==> config.mk <==
export PLATFORM = ihp-sg13g2
export DESIGN_NAME = pipe_div_ctrl_flat
export DESIGN_NICKNAME = d
export VERILOG_FILES = /design/src/rtl/pipe_div_defs.sv /design/src/rtl/pipe_div_if.sv /design/src/rtl/div_step.sv /design/src/rtl/pipe_div_ctrl.sv /design/src/flat_wrapper.sv
export SDC_FILE = /design/constraint.sdc
export NUM_CORES = 1
export LEC_CHECK = 0
export BUFFER_PORTS_ARGS = -buffer_cell sg13g2_buf_2
export CAP_MARGIN = 25
export CORE_ASPECT_RATIO = 0.8
export CORE_UTILIZATION = 56
export CTS_CLUSTER_DIAMETER = 200
export CTS_CLUSTER_SIZE = 6
export DETAILED_ROUTE_END_ITERATION = 8
export PLACE_DENSITY = 0.78
export SLEW_MARGIN = 40
export SYNTH_ARGS = -nofsm -noshare
export SYNTH_HDL_FRONTEND = slang
export SYNTH_SLANG_ARGS = --single-unit
==> constraint.sdc <==
create_clock -name clk -period 10.56 [get_ports clk]
set_clock_uncertainty 0.05 [all_clocks]
set_input_delay 1.584 -clock clk [delete_from_list [all_inputs] [get_ports clk]]
set_output_delay 1.584 -clock clk [all_outputs]
set_load 0.1 [all_outputs]
==> src/rtl/pipe_div_defs.sv <==
// Shared definitions for the iterative divider sequencer.
// States, default width and divide-by-zero quotient.
package pipe_div_defs;

  localparam int DIV_WIDTH = 32;
  localparam logic [31:0] DIV_BYZERO_Q = 32'hFFFF_FFFF;

  typedef enum logic [1:0] {
    IDLE,
    RUN,
    FIX,
    DONE
  } div_state_e;

endpackage

==> src/rtl/pipe_div_if.sv <==
// EXE <-> divider handshake bundle.
// master = EXE side, slave = divider side.
interface pipe_div_if #(
  parameter int WIDTH = pipe_div_defs::DIV_WIDTH
);

  logic             start;
  logic             sign;
  logic [WIDTH-1:0] dividend;
  logic [WIDTH-1:0] divisor;
  logic             cancel;
  logic             busy;
  logic             stall;
  logic             done;
  logic [WIDTH-1:0] q;
  logic [WIDTH-1:0] r;
  logic             w_hi;
  logic             w_lo;

  modport master (
    output start, sign, dividend, divisor, cancel,
    input  busy, stall, done, q, r, w_hi, w_lo
  );

  modport slave (
    input  start, sign, dividend, divisor, cancel,
    output busy, stall, done, q, r, w_hi, w_lo
  );

endinterface

==> src/rtl/div_step.sv <==
// One restoring division iteration on {rem,quo}.
// An extra borrow bit keeps the shifted remainder exact.
module div_step
  import pipe_div_defs::*;
#(
  parameter int WIDTH = DIV_WIDTH
) (
  input  logic [WIDTH-1:0] rem,
  input  logic [WIDTH-1:0] quo,
  input  logic [WIDTH-1:0] divisor,
  output logic [WIDTH-1:0] rem_nxt,
  output logic [WIDTH-1:0] quo_nxt
);

  logic [WIDTH:0] sh;
  logic [WIDTH:0] diff;

  assign sh   = {rem, quo[WIDTH-1]};
  assign diff = sh - {1'b0, divisor};

  always_comb begin
    rem_nxt = sh[WIDTH-1:0];
    quo_nxt = {quo[WIDTH-2:0], 1'b0};
    if (!diff[WIDTH]) begin
      rem_nxt = diff[WIDTH-1:0];
      quo_nxt = {quo[WIDTH-2:0], 1'b1};
    end
  end

endmodule

==> src/rtl/pipe_div_ctrl.sv <==
// Multi-cycle restoring DIV/DIVU sequencer beside EXE.
// Optional DIV_EARLY_EXIT_EN: skip iterations when |dividend| < |divisor|.
module pipe_div_ctrl
  import pipe_div_defs::*;
#(
  parameter int WIDTH = DIV_WIDTH,
  parameter int CNT_W = 6
) (
  input logic        clk,
  input logic        rst,
  pipe_div_if.slave  bus
);

  div_state_e state, state_nxt;

  logic [CNT_W-1:0] cnt;
  logic [WIDTH-1:0] rem, quo, dvs;
  logic [WIDTH-1:0] rem_nxt, quo_nxt;
  logic [WIDTH-1:0] abs_a, abs_b;
  logic [WIDTH-1:0] q, r;
  logic             q_neg, r_neg;
  logic             accept, by_zero, early, last;
  logic             a_neg, b_neg;

  assign a_neg   = bus.sign & bus.dividend[WIDTH-1];
  assign b_neg   = bus.sign & bus.divisor[WIDTH-1];
  assign abs_a   = a_neg ? -bus.dividend : bus.dividend;
  assign abs_b   = b_neg ? -bus.divisor : bus.divisor;
  assign accept  = (state == IDLE) & bus.start & ~bus.cancel;
  assign by_zero = (bus.divisor == '0);
  assign last    = (cnt == CNT_W'(WIDTH - 1));

`ifdef DIV_EARLY_EXIT_EN
  assign early = ~by_zero & (abs_a < abs_b);
`else
  assign early = 1'b0;
`endif

  div_step #(.WIDTH(WIDTH)) u_step (
    .rem     (rem),
    .quo     (quo),
    .divisor (dvs),
    .rem_nxt (rem_nxt),
    .quo_nxt (quo_nxt)
  );

  always_comb begin
    state_nxt = state;
    if (bus.cancel) begin
      state_nxt = IDLE;
    end else begin
      unique case (state)
        IDLE:    if (bus.start) state_nxt = (by_zero | early) ? DONE : RUN;
        RUN:     if (last) state_nxt = FIX;
        FIX:     state_nxt = DONE;
        DONE:    state_nxt = IDLE;
        default: state_nxt = IDLE;
      endcase
    end
  end

  always_ff @(posedge clk or posedge rst) begin
    if (rst) begin
      state <= IDLE;
      cnt   <= '0;
      rem   <= '0;
      quo   <= '0;
      dvs   <= '0;
      q_neg <= 1'b0;
      r_neg <= 1'b0;
      q     <= '0;
      r     <= '0;
    end else begin
      state <= state_nxt;
      if (accept) begin
        quo   <= abs_a;
        dvs   <= abs_b;
        rem   <= '0;
        cnt   <= '0;
        q_neg <= a_neg ^ b_neg;
        r_neg <= a_neg;
        // short paths resolve here and go straight to DONE
        if (by_zero) begin
          q <= WIDTH'(DIV_BYZERO_Q);
          r <= bus.dividend;
        end else if (early) begin
          q <= '0;
          r <= bus.dividend;
        end
      end else if (state == RUN) begin
        rem <= rem_nxt;
        quo <= quo_nxt;
        cnt <= cnt + CNT_W'(1);
      end else if (state == FIX && !bus.cancel) begin
        q <= q_neg ? -quo : quo;
        r <= r_neg ? -rem : rem;
      end
    end
  end

  assign bus.busy  = (state != IDLE);
  assign bus.done  = (state == DONE);
  assign bus.stall = (bus.busy & ~bus.done) | accept;
  assign bus.w_hi  = bus.done;
  assign bus.w_lo  = bus.done;
  assign bus.q     = q;
  assign bus.r     = r;

endmodule

==> src/flat_wrapper.sv <==
// flat-port wrapper written by rule: the top's interface ports become plain ports
module pipe_div_ctrl_flat import pipe_div_defs::*;
#(
  parameter int WIDTH = DIV_WIDTH,
  parameter int CNT_W = 6
)
  (clk, rst, bus_start, bus_sign, bus_dividend, bus_divisor, bus_cancel, bus_busy, bus_stall, bus_done, bus_q, bus_r, bus_w_hi, bus_w_lo);
  pipe_div_if #(.WIDTH(WIDTH)) bus_i ();
  input logic clk;
  input logic rst;
  input wire logic [$bits(bus_i.start)-1:0] bus_start;
  input wire logic [$bits(bus_i.sign)-1:0] bus_sign;
  input wire logic [$bits(bus_i.dividend)-1:0] bus_dividend;
  input wire logic [$bits(bus_i.divisor)-1:0] bus_divisor;
  input wire logic [$bits(bus_i.cancel)-1:0] bus_cancel;
  output wire logic [$bits(bus_i.busy)-1:0] bus_busy;
  output wire logic [$bits(bus_i.stall)-1:0] bus_stall;
  output wire logic [$bits(bus_i.done)-1:0] bus_done;
  output wire logic [$bits(bus_i.q)-1:0] bus_q;
  output wire logic [$bits(bus_i.r)-1:0] bus_r;
  output wire logic [$bits(bus_i.w_hi)-1:0] bus_w_hi;
  output wire logic [$bits(bus_i.w_lo)-1:0] bus_w_lo;
  assign bus_i.start = bus_start;
  assign bus_i.sign = bus_sign;
  assign bus_i.dividend = bus_dividend;
  assign bus_i.divisor = bus_divisor;
  assign bus_i.cancel = bus_cancel;
  assign bus_busy = bus_i.busy;
  assign bus_stall = bus_i.stall;
  assign bus_done = bus_i.done;
  assign bus_q = bus_i.q;
  assign bus_r = bus_i.r;
  assign bus_w_hi = bus_i.w_hi;
  assign bus_w_lo = bus_i.w_lo;
  pipe_div_ctrl #(.WIDTH(WIDTH), .CNT_W(CNT_W)) u_core (.clk(clk), .rst(rst), .bus(bus_i));
endmodule
Yosys cells after proc, flatten, opt, wreduce, memory -nomap -nowiden:

Cells that the tools add are included.
Widths: inputs -> output; s select.

* equality and inequality tests: 8
* muxes and demuxes: 25
* bitwise logic cells: 9
* add/subtract/negate cells: 6
* reduce and logical (&&, ||, !) cells: 9

Operators with widths (number)
* $mux 32: 17
* $neg 32->32: 4
* $sub 33x32->33: 1
* $logic_not 32->1: 1
* $mux 6: 2
* $mux 2: 4
* $pmux 2 s4: 1
* $add 6x1->6 const B: 1
* $eq 6x5->1 const B: 1
* $reduce_bool 2->1: 3
* $and 1x1->1: 5
* $eq 2x2->1 const B: 2
* $ne 3x2->1 const B: 1
* $ne 3x3->1 const B: 1
* $reduce_and 3->1: 1
* $eq 2x1->1 const B: 1
* $logic_not 2->1: 1
* $ne 2x1->1 const B: 1
* $ne 2x2->1 const B: 1
* $not 1->1: 2
* $reduce_and 2->1: 1
* $logic_and 1x1->1: 1
* $logic_not 1->1: 1
* $mux 1: 1
* 2 further kinds: 2

* bits in registers: 170
* logic and storage cells: 66
* output and inout bits: 69
* input port bits: 69

Logic depth before layout (Yosys ltp):

Gate-level depths: netlist of the first run.

* word-level depth: 5
* gate-level depth with buffers: 17
* depth with buffers taken out: 13

Modules after synthesis:

A second synthesis of the first run with hierarchy kept.

* cells, all modules: 2045
* area, all modules: 26928.0 um2

Modules (own cells, without submodules)
* pipe_div_ctrl: cells each 1165, area an instance 18186.8 um2, seq. area each 8328.1 um2, times used 1
* div_step: cells each 880, area an instance 8741.2 um2, seq. area each 0.0 um2, times used 1

Worst setup path after synthesis of the first run:

OpenSTA, ideal clock, no wires.

* kind: input -> output
* from: in bus_cancel
* to: out bus_stall
* data required time: 8926 ps
* stages on the path: 2
* arrival: 2317 ps
* buffers on the path: 0
* path slack: 6609 ps
* path through: nand2b_1 a21oi_1

* cells in the longest elaborated chain, start to end: 3

RTL lines
* start, declared: RTL line flat_wrapper.sv:15 `input wire logic [$bits(bus_i.cancel)-1:0] bus_cancel;`
* $not 1->1: RTL line pipe_div_ctrl.sv:29 `assign accept = (state == IDLE) & bus.start & ~bus.cancel;`
* $and 1x1->1: RTL line pipe_div_ctrl.sv:29
* $or 1x1->1: RTL line pipe_div_ctrl.sv:103 `assign bus.stall = (bus.busy & ~bus.done) | accept;`
* end, declared: RTL line flat_wrapper.sv:17 `output wire logic [$bits(bus_i.stall)-1:0] bus_stall;`

No other way between the ends.

Worst setup path after layout of the first run:

* from: in bus_divisor[0]
* to: reg u_core.r[1] (netlist: u_core.bus.r[1])

* cells in the longest elaborated chain, start to end: 3

RTL lines
* start, declared: RTL line flat_wrapper.sv:14 `input wire logic [$bits(bus_i.divisor)-1:0] bus_divisor;`
* $logic_not 32->1: RTL line pipe_div_ctrl.sv:30 `assign by_zero = (bus.divisor == '0);`
* $ne 2x2->1 (no line)
* $reduce_and 3->1 (no line)
* end signal, assigned: RTL line pipe_div_ctrl.sv:85 `r <= bus.dividend;`
* end signal, assigned: RTL line pipe_div_ctrl.sv:88 `r <= bus.dividend;`
* end signal, assigned: RTL line pipe_div_ctrl.sv:96 `r <= r_neg ? -rem : rem;`
* end, declared: RTL line pipe_div_ctrl.sv:20 `logic [WIDTH-1:0] q, r;`

No other way between the ends.
A chain may end at the register's enable or synchronous reset.

==> results of run 1 <==
[how the worst min path moves through the flow]
| stage | to | startpoint | slack (ns) | cells after the start |
|---|---|---|---|---|
| CTS | u_core.bus.r[5]$_DFFE_PP0P_ | u_core.bus.r[5]$_DFFE_PP0P_ | 0.23 | 2 |
| floorplan | u_core.cnt[5]$_DFFE_PP0P_ | u_core.cnt[5]$_DFFE_PP0P_ | 0.22 | 1 |
| global placement | u_core.bus.r[28]$_DFFE_PP0P_ | u_core.bus.r[28]$_DFFE_PP0P_ | 0.22 | 2 |
| finish | u_core.bus.r[5]$_DFFE_PP0P_ | u_core.bus.r[5]$_DFFE_PP0P_ | 0.23 | 2 |
| global route | u_core.bus.r[2]$_DFFE_PP0P_ | u_core.bus.r[2]$_DFFE_PP0P_ | 0.25 | 2 |
| detailed placement | u_core.bus.r[5]$_DFFE_PP0P_ | u_core.bus.r[5]$_DFFE_PP0P_ | 0.22 | 2 |
[cells in the mapped netlist, drive strengths merged, types with 7 or more instances]
cell      n
xnor2   112
o21ai   203
nand2b   39
nor3     29
or2      13
inv      65
nor4     21
buf     137
or3       8
and2     14
mux2     25
a221oi    7
nor2    104
xor2     70
nor2b    35
dfrbpq  170
nand2   184
a21o     41
or4       7
nand3    49
nand4    14
a22oi    10
a21oi   131
[registers in the layout, summed over array words and instances (netlist names)]
| signal | cells |
|---|---|
| u_core.quo | 32 |
| u_core.cnt | 6 |
| u_core.state | 2 |
| u_core.bus.q | 32 |
| u_core.q_neg | 1 |
| u_core.bus.r | 32 |
| u_core.dvs | 32 |
| u_core.r_neg | 1 |
| u_core.rem | 32 |
[layout make-up]
cell class,instances,area [µm²],share of cell area
clock inverters,10,54.4,0.00229
inverters,65,354,0.0149
clock buffers,49,1500,0.0632
repair buffers,266,2180,0.0915
flip-flops and latches,170,8330,0.350
multi-input cells,1126,11400,0.478
[power breakdown]
part | switching [mW] | total (mW) | internal (mW)
registers | 0.182 | 1.42 | 1.23
clock network | 0.220 | 0.673 | 0.452
logic | 0.949 | 1.44 | 0.491
[worst register-to-register path, stage delays in order, from the launching register on]
cell and delay [ns]:
dfrbpq_1 0.30, nand2b_1 0.17, a221oi_1 0.10, or3_1 0.17, a21oi_1 0.16, o21ai_1 0.21, nand3_1 0.14, a221oi_1 0.11
nor3_1 0.38, a21oi_1 0.13, o21ai_1 0.14, buf_1 0.21, buf_1 0.21, a22oi_1 0.11, xnor2_1 0.11, o21ai_1 0.12
[logic make-up (layout without fill, tap and decap cells)]
family / Yosys count / count (layout) / share of synthesized area
flops: 170 / 170 / 0.391
compound gates: 392 / 392 / 0.177
xor+xnor: 182 / 182 / 0.124
mux: 25 / 25 / 0.0213
buf+inv: 202 / 390 / 0.0733
simple gates: 527 / 527 / 0.213
[per-layer routing]
layer / global-route usage / wire, µm / vias up
Metal5: 0 / 0 / -
Metal4: 0.00171 / 1390 / 0
Metal3: 0.170 / 19000 / 230
Metal1: - / - / 5502
Metal2: 0.260 / 22100 / 4832
[through the flow]
step	std cells	hold slack, ns
finish	1686	0.232
global route	1686	0.248
CTS	1686	0.232
detailed placement	1627	0.225
global placement	1627	0.222
floorplan	1498	0.220
==> metrics, run 1 <==
hold_buf cts 0; Final Hold Vio Count 0; Sum Neg Setup Slack 0 ns; Avg Inst Size Synth 14.2 µm²; largest net degree at the start of global routing 17; Area Overhead vs Synth 11.9%; status finished with violations; commonest non-fill, non-tap cell in the layout o21ai_1; first-pass GRT wire length 68300 µm; FILL cells ~1900; share of cells above drive strength 1 0.117; CTS root buf buf_8; total power 3.53 mW; Routed WL 42400 µm; gr usage total 0.106; Max FO, Critical Path 8; Reg2Reg Launch Point u_core.quo[31]$_DFFE_PP0P_; minimum clock period 4.79 ns; Critical path origin bus_divisor[0]; Synth area leader dfrbpq_1; ANT cells 0; most frequent cells in the layout o21ai_1, nand2_1, dfrbpq_1; CTS clk-pin slew, worst paths 0.02 ns; Place WS 5.42 ns; initial antenna violation count 0; final setup vio count 0; worst reg2reg path endpoint u_core.rem[21]$_DFFE_PP0P_; RSZ-0062 raised after global routing no; final worst slack 5.77 ns; Synth area leaders dfrbpq_1, o21ai_1, xnor2_1; CP dominant cell by count buf_1; CTS resizes 0; CTS Sinks 170; CTS buffer count 49; startpoint types primary input; Ys Warns 1; Pre-Repair DR Iteration Count 4; worst reg-to-reg path cell count 15; routed via count 10564; CTS H-tree lvls 5; Cell Area, Synth 21300 µm²; gp weighted congestion 0.585; Final Util 0.644; post-synthesis cell type count 33; vias in the first global route 10724; cell area after layout 23800 µm²; Worst EP required 10.76 ns; chip height 209 µm; I/O pins 138; GR Overflow Total 0; max-fanout violation count 1; Lkg Pwr roughly 970 nW; max incr delay on CP 0.26 ns; Max-Cap Viols 0; antenna-violating nets left 0; failing checks max-fanout violations; number of buffers and inverters on the critical path 6; CP max stage cell nand3_1; # Taps 0; Critical Path AT 4.99 ns; worst-path cell chain buf_2 > nor4_2 > and4_1 > nand4_1 > nor4_2 > nand4_1 > nor4_2 > nand3_1 > nor4_2 > nor2b_2 > a21oi_2 > nand2b_1 > buf_1 > buf_1 > buf_1 > buf_1 > buf_1 > o21ai_1; clk buf depth 3; Crit Path Class in2reg; final worst-path cycle share 0.454; Levels on crit path 18; FMAX 209 MHz; nets 1747; Post-CTS Setup Bufs 0; fin. max-slew vios 0; r2r setup slk 7.60 ns; core area 37000 µm²; initial drt markers ~630; DP HPWL roughly 33000 µm; DR vias/cell between 6 and 7; Pwr Density 148 nW/µm²; Synth top area share 0.391; Worst-Skew Late Latency 0.39 ns; WL per Instance ~25 µm; total die area about 53000 µm²; prevailing post-synth register cell dfrbpq_1; initial core utilization 0.575; CP delay by family, top simple AND/OR/NAND/NOR gates; FF+latch count, synth 170; Area after DPL roughly 22000 µm²; Cells after Synth 1498; port bufs 137; # DRC 0; CTS tree built; sequential area share after synthesis 0.391; row cnt 45; critical path endpoint category flip-flop; Worst Setup EP u_core.bus.r[1]$_DFFE_PP0P_; worst hold-check path type reg2reg; peak supply drop between 3 and 4 mV; worst slew pin tran between 0.4 and 0.5 ns; Worst slew margin 0.813; Die Wd 253 µm; Synth Net Count 1567
(Power assumes the default switching activity.)
==> inputs of run 2 (changes only) <==
Settings changed: CORE_UTILIZATION 56 to 54.
Clock period 10.56 ns to 4.25 ns, I/O delays scaled along.
==> run 2 against run 1 <==
The flow still finishes with violations (max-fanout violations). Core utilization fell by 2.3 points. Flip-flop and latch count is the same. Sequential power grew 150%. Wire length grew 4.7%. Cell count is 0.53% higher. Die area is 3.1% higher. Critical path depth fell by 2. Setup slack got worse by 5.1 ns. Critical path type unchanged.
==> metrics, run 2 (synthesized netlist as in run 1, its figures left out) <==
startpoint types primary input; FILL cells 2040 (+7.5%); Final Hold Vio Count 0 (unchanged); GR Overflow Total 0 (unchanged); share of cells above drive strength 1 0.119 (+0.00233); initial antenna violation count 0 (unchanged); area occupied by multi-input gates 11400 µm² (unchanged); total power 8.82 mW (+150%); Clk network pwr share 0.189 (-0.002); CTS Sinks 170 (unchanged); CP max stage cell nand2b_1; CTS buffer count 49 (unchanged); Max-Cap Viols 0 (unchanged); ANT cells 0 (unchanged); chip height 213 µm (+1.5%); Worst slew margin 0.827 (+0.0137); failing checks max-fanout violations; hold_buf cts 0 (unchanged); Crit Path Class in2reg; FMAX 282 MHz; worst hold-check path type reg2reg; fin. max-slew vios 0 (unchanged); Sum Neg Setup Slack 0 ns (unchanged); nets 1756 (+0.52%); Post-CTS Setup Bufs 0 (unchanged); initial drt markers 629 (+0.64%); gr usage total 0.106 (+0.000738); max-fanout violation count 1 (unchanged); Final Util 0.621 (-0.0229); Area after DPL 22300 µm² (+0.36%); Place WS 0.332 ns (-5.09 ns); gp weighted congestion 0.573 (-2.2%); clk buf depth 3 (unchanged); final worst-path cycle share 0.835; first-pass GRT wire length 69800 µm (+2.2%); antenna-violating nets left 0 (unchanged); Worst EP required 4.43 ns (-6.33 ns); total die area 54600 µm² (+3.1%); CTS clk-pin slew, worst paths 0.03 ns (about the same); final worst slack 0.700 ns (-5.07 ns); final setup vio count 0 (unchanged); P_sw 3.40 mW (+150%); CTS tree built; Layout Cells excl Fill 1695 (+0.53%); RSZ-0062 raised after global routing no; Area Overhead vs Synth 12.3%; Seq pwr share 0.400 (about the same); Routed WL 44400 µm (+4.7%); Pwr Density 369 nW/µm² (+150%); commonest non-fill, non-tap cell in the layout o21ai_1; Worst-Skew Late Latency 0.38 ns (about the same); DR vias/cell 6.32 (+0.90%); worst-path cell chain buf_2 > nor4_2 > and4_1 > nand4_1 > nor4_2 > nand4_1 > nor4_2 > nand3_1 > nor4_2 > nor2b_2 > a21oi_2 > nand2b_1 > buf_4 > buf_2 > buf_2 > o21ai_1; Critical Path AT 3.73 ns (-1.26 ns); Placed Instances 1636 (+0.55%); I/O pins 138 (unchanged); Sw Share 0.386 (+0.00320); cell area after layout 23900 µm² (+0.34%); critical path endpoint category flip-flop; max incr delay on CP 0.27 ns (about the same); routed via count 10716 (+1.4%); cell internal pwr 5.41 mW (+150%); CTS H-tree lvls 5 (unchanged); CTS resizes 0 (unchanged); # Taps 0 (unchanged); initial core utilization 0.553 (-0.0223); row cnt 46 (+2.2%); CP dominant cell by count nor4_2; # DRC 0 (unchanged); core area 38500 µm² (+4.0%); Pre-Repair DR Iteration Count 4 (unchanged); worst slew pin tran 0.435 ns (-0.0343 ns); port bufs 137 (unchanged); minimum clock period 3.55 ns; CTS root buf buf_8; most frequent cells in the layout o21ai_1, nand2_1, dfrbpq_1; Comb power frac 0.411 (+0.003); largest net degree at the start of global routing 17 (unchanged); worst hold slack 0.231 ns (-0.00133 ns); status finished with violations; vias in the first global route 10676 (-0.45%); Lkg Pwr 1050 nW (+8.3%); Max FO, Critical Path 8 (unchanged); DP HPWL 34700 µm (+4.0%); peak supply drop 6.29 mV (+71%); Die Wd 257 µm (+1.6%); WL per Instance 26.2 µm (+4.1%); register area 8330 µm² (unchanged)
## run 2: cell count changes in the layout (fill, tap and decap cells not counted)
cell | before | now
buf_1 | 129 | 133
buf_2 | 137 | 141
buf_4 | 0 | 1
## run 2: power groups by stage
stage,Combinational (mW),Clock [mW],Sequential (mW)
after detailed placement,3.58,0,3.53
after global placement,3.50,0,3.52
final,3.62,1.67,3.53
after floorplan,2.16,0,4.19
after global routing,3.92,1.75,3.60
after CTS,3.61,1.68,3.52
## run 2: worst paths after layout
kind | from | endpoint | slack [ns] | cells past startpoint
worst max-delay path | bus_divisor[0] | u_core.bus.r[20]$_DFFE_PP0P_ | 0.70 | 16
max in group asynchronous | rst | u_core.bus.r[5]$_DFFE_PP0P_ | 2.52 | 6
worst max register to register | u_core.quo[31]$_DFFE_PP0P_ | u_core.rem[9]$_DFFE_PP0P_ | 1.00 | 15
worst min-delay path | u_core.bus.r[29]$_DFFE_PP0P_ | u_core.bus.r[29]$_DFFE_PP0P_ | 0.23 | 2
min in group asynchronous | rst | u_core.bus.q[23]$_DFFE_PP0P_ | 0.63 | 2
worst min register to register | u_core.bus.r[29]$_DFFE_PP0P_ | u_core.bus.r[29]$_DFFE_PP0P_ | 0.23 | 2
## run 2: cell type report
class | instances | area share
Clock buffer | 49 | 0.0630
Clock inverter | 10 | 0.00228
Inverter | 65 | 0.0148
Multi-Input combinational cell | 1126 | 0.477
Sequential cell | 170 | 0.349
Timing Repair Buffer | 275 | 0.0945
## run 2: layer usage
| metal | global-route usage | wire length [µm] |
|---|---|---|
| Metal5 | 0 | 0 |
| Metal4 | 0.000397 | 1330 |
| Metal3 | 0.169 | 19800 |
| Metal2 | 0.266 | 23300 |
## run 2: critical path: cells and delay by family
family | cells | cell delay [ns]
AOI/OAI and AO/OA | 2 | 0.21
and+or+nand+nor | 10 | 2.35
buffers and inverters | 4 | 0.53
==> inputs of run 3 (changes only) <==
Settings changed: CORE_UTILIZATION 54 to 56.
Clock period 4.25 ns to 3.6 ns, I/O delays scaled along.
==> run 3 against run 2 <==
The run still ends with max-fanout violations unresolved. Non-clock buffer count increased by 7. Die area shrank 3.0%. Highest routed layer unchanged. Sequential power rose by 18%. Global-route usage grew 0.21 points. Core utilization up 2.7 points. Setup slack worse by 0.19 ns. Critical endpoint is now u_core.bus.r[6]$_DFFE_PP0P_. Cell area grew 0.28%.
==> metrics, run 3 (synthesized netlist as in run 1, its figures left out) <==
critical path endpoint category flip-flop; initial core utilization 0.575 (+0.0223); CTS clk-pin slew, worst paths 0.03 ns (about the same); Worst-Skew Late Latency 0.38 ns (about the same); final worst slack 0.505 ns (-0.194 ns); final setup vio count 0 (unchanged); Place WS 0.0866 ns (-0.245 ns); Sum Neg Setup Slack 0 ns (unchanged); I/O pins 138 (unchanged); WL per Instance 25.7 µm (-1.7%); startpoint types primary input; worst reg-to-reg path cell count 12 (-3); failing checks max-fanout violations; Max FO, Critical Path 8 (unchanged); Routed WL 43800 µm (-1.3%); first-pass GRT wire length 69500 µm (-0.42%); antenna-violating nets left 0 (unchanged); share of cells above drive strength 1 0.120 (+0.00127); CTS Sinks 170 (unchanged); r2r setup slk 0.69 ns (-0.31 ns); Final Hold Vio Count 0 (unchanged); core area 37000 µm² (-3.9%); RSZ-0062 raised after global routing no; final worst-path cycle share 0.860; peak supply drop 4.45 mV (-29%); Pre-Repair DR Iteration Count 4 (unchanged); Lkg Pwr 965 nW (-7.9%); Area after DPL 22400 µm² (+0.30%); CTS tree built; worst slew pin tran 0.487 ns (+0.0523 ns); commonest non-fill, non-tap cell in the layout o21ai_1; max-fanout violation count 1 (unchanged); CTS H-tree lvls 5 (unchanged); fin. max-slew vios 0 (unchanged); Hold Path Depth 2 (unchanged); Critical Path AT 3.28 ns (-0.45 ns); nets 1763 (+0.40%); most frequent cells in the layout o21ai_1, nand2_1, dfrbpq_1; Crit Path Class in2reg; largest net degree at the start of global routing 17 (unchanged); ANT cells 0 (unchanged); initial drt markers 558 (-11%); cell area after layout 24000 µm² (+0.28%); Area Overhead vs Synth 12.6%; Post-CTS Setup Bufs 0 (unchanged); CTS root buf buf_8; Worst slew margin 0.806 (-0.0209); vias in the first global route 10684 (+0.075%); DP HPWL 34500 µm (-0.54%); CTS resizes 0 (unchanged); routed via count 10537 (-1.7%); FMAX 323 MHz; DR vias/cell 6.19 (-2.1%); area occupied by multi-input gates 11400 µm² (unchanged); CTS buffer count 49 (unchanged); status finished with violations; register area 8330 µm² (unchanged); total die area 53000 µm² (-3.0%); port bufs 137 (unchanged); GR Overflow Total 0 (unchanged); Final Util 0.648 (+0.0268); initial antenna violation count 0 (unchanged); Worst EP required 3.79 ns (-0.64 ns); minimum clock period 3.09 ns; hold_buf cts 0 (unchanged); gp weighted congestion 0.581 (+1.3%); Pwr Density 434 nW/µm² (+18%); gr usage total 0.108 (+0.00208); chip height 209 µm (-1.5%); FILL cells 1851 (-9.3%); Die Wd 253 µm (-1.6%); # Taps 0 (unchanged); row cnt 45 (-2.2%); Max-Cap Viols 0 (unchanged); worst hold-check path type reg2reg; # DRC 0 (unchanged); clk buf depth 3 (unchanged)
-- run 3: cell count changes in the layout (fill, tap and decap cells not counted), sizes merged --
cell / before / now
buf: 324 / 331
-- run 3: worst paths after layout --
path                                               from                            to
setup reg to reg              u_core.quo[0]$_DFFE_PP0P_  u_core.bus.q[30]$_DFFE_PP0P_
hold reg to reg            u_core.bus.r[24]$_DFFE_PP0P_  u_core.bus.r[24]$_DFFE_PP0P_
hold / removal             u_core.bus.r[24]$_DFFE_PP0P_  u_core.bus.r[24]$_DFFE_PP0P_
setup / recovery                         bus_divisor[0]   u_core.bus.r[6]$_DFFE_PP0P_
max in group asynchronous                           rst   u_core.bus.r[5]$_DFFE_PP0P_
min in group asynchronous                           rst     u_core.cnt[5]$_DFFE_PP0P_
-- run 3: layer usage --
layer | GRT usage | up-vias | part of all wire | wire (µm)
Metal5 | 0 | - | 0 | 0
Metal4 | 0.00237 | 0 | 0.039 | 1720
Metal3 | 0.177 | 248 | 0.45 | 19700
Metal2 | 0.264 | 4762 | 0.51 | 22300
Metal1 | - | 5527 | - | -
-- run 3: where the power goes --
group          total (mW)  internal, mW  switching (mW)
clock network        1.97          1.33           0.644
logic                4.26          1.45            2.81
registers            4.17          3.62           0.547
total                10.4          6.40            4.00
-- run 3: stage by stage --
step,power [mW],hold slack (ns),std cells
after global placement,8.29,0.224,1643
after detailed placement,8.39,0.226,1643
final,10.4,0.229,1702
after floorplan,7.48,0.220,1498
after global routing,10.9,0.233,1702
after CTS,10.4,0.233,1702
-- run 3: critical path, cell delays in order --
cell      delay, ns
buf_2          0.08
nor4_2         0.21
and4_1         0.23
nand4_1        0.20
nor4_2         0.23
nand4_1        0.26
nor4_2         0.19
nand3_1        0.17
nor4_2         0.22
nor2b_2        0.19
a21oi_2        0.08
nand2b_1       0.12
buf_4          0.13
buf_1          0.14
buf_1          0.17
o21ai_1        0.12
-- run 3: final cells by class --
type                            instances  share of cell area
Clock buffer                           49              0.0628
Timing Repair Buffer                  282              0.0970
Clock inverter                         10             0.00227
Inverter                               65              0.0148
Multi-Input combinational cell       1126               0.476
Sequential cell                       170               0.348
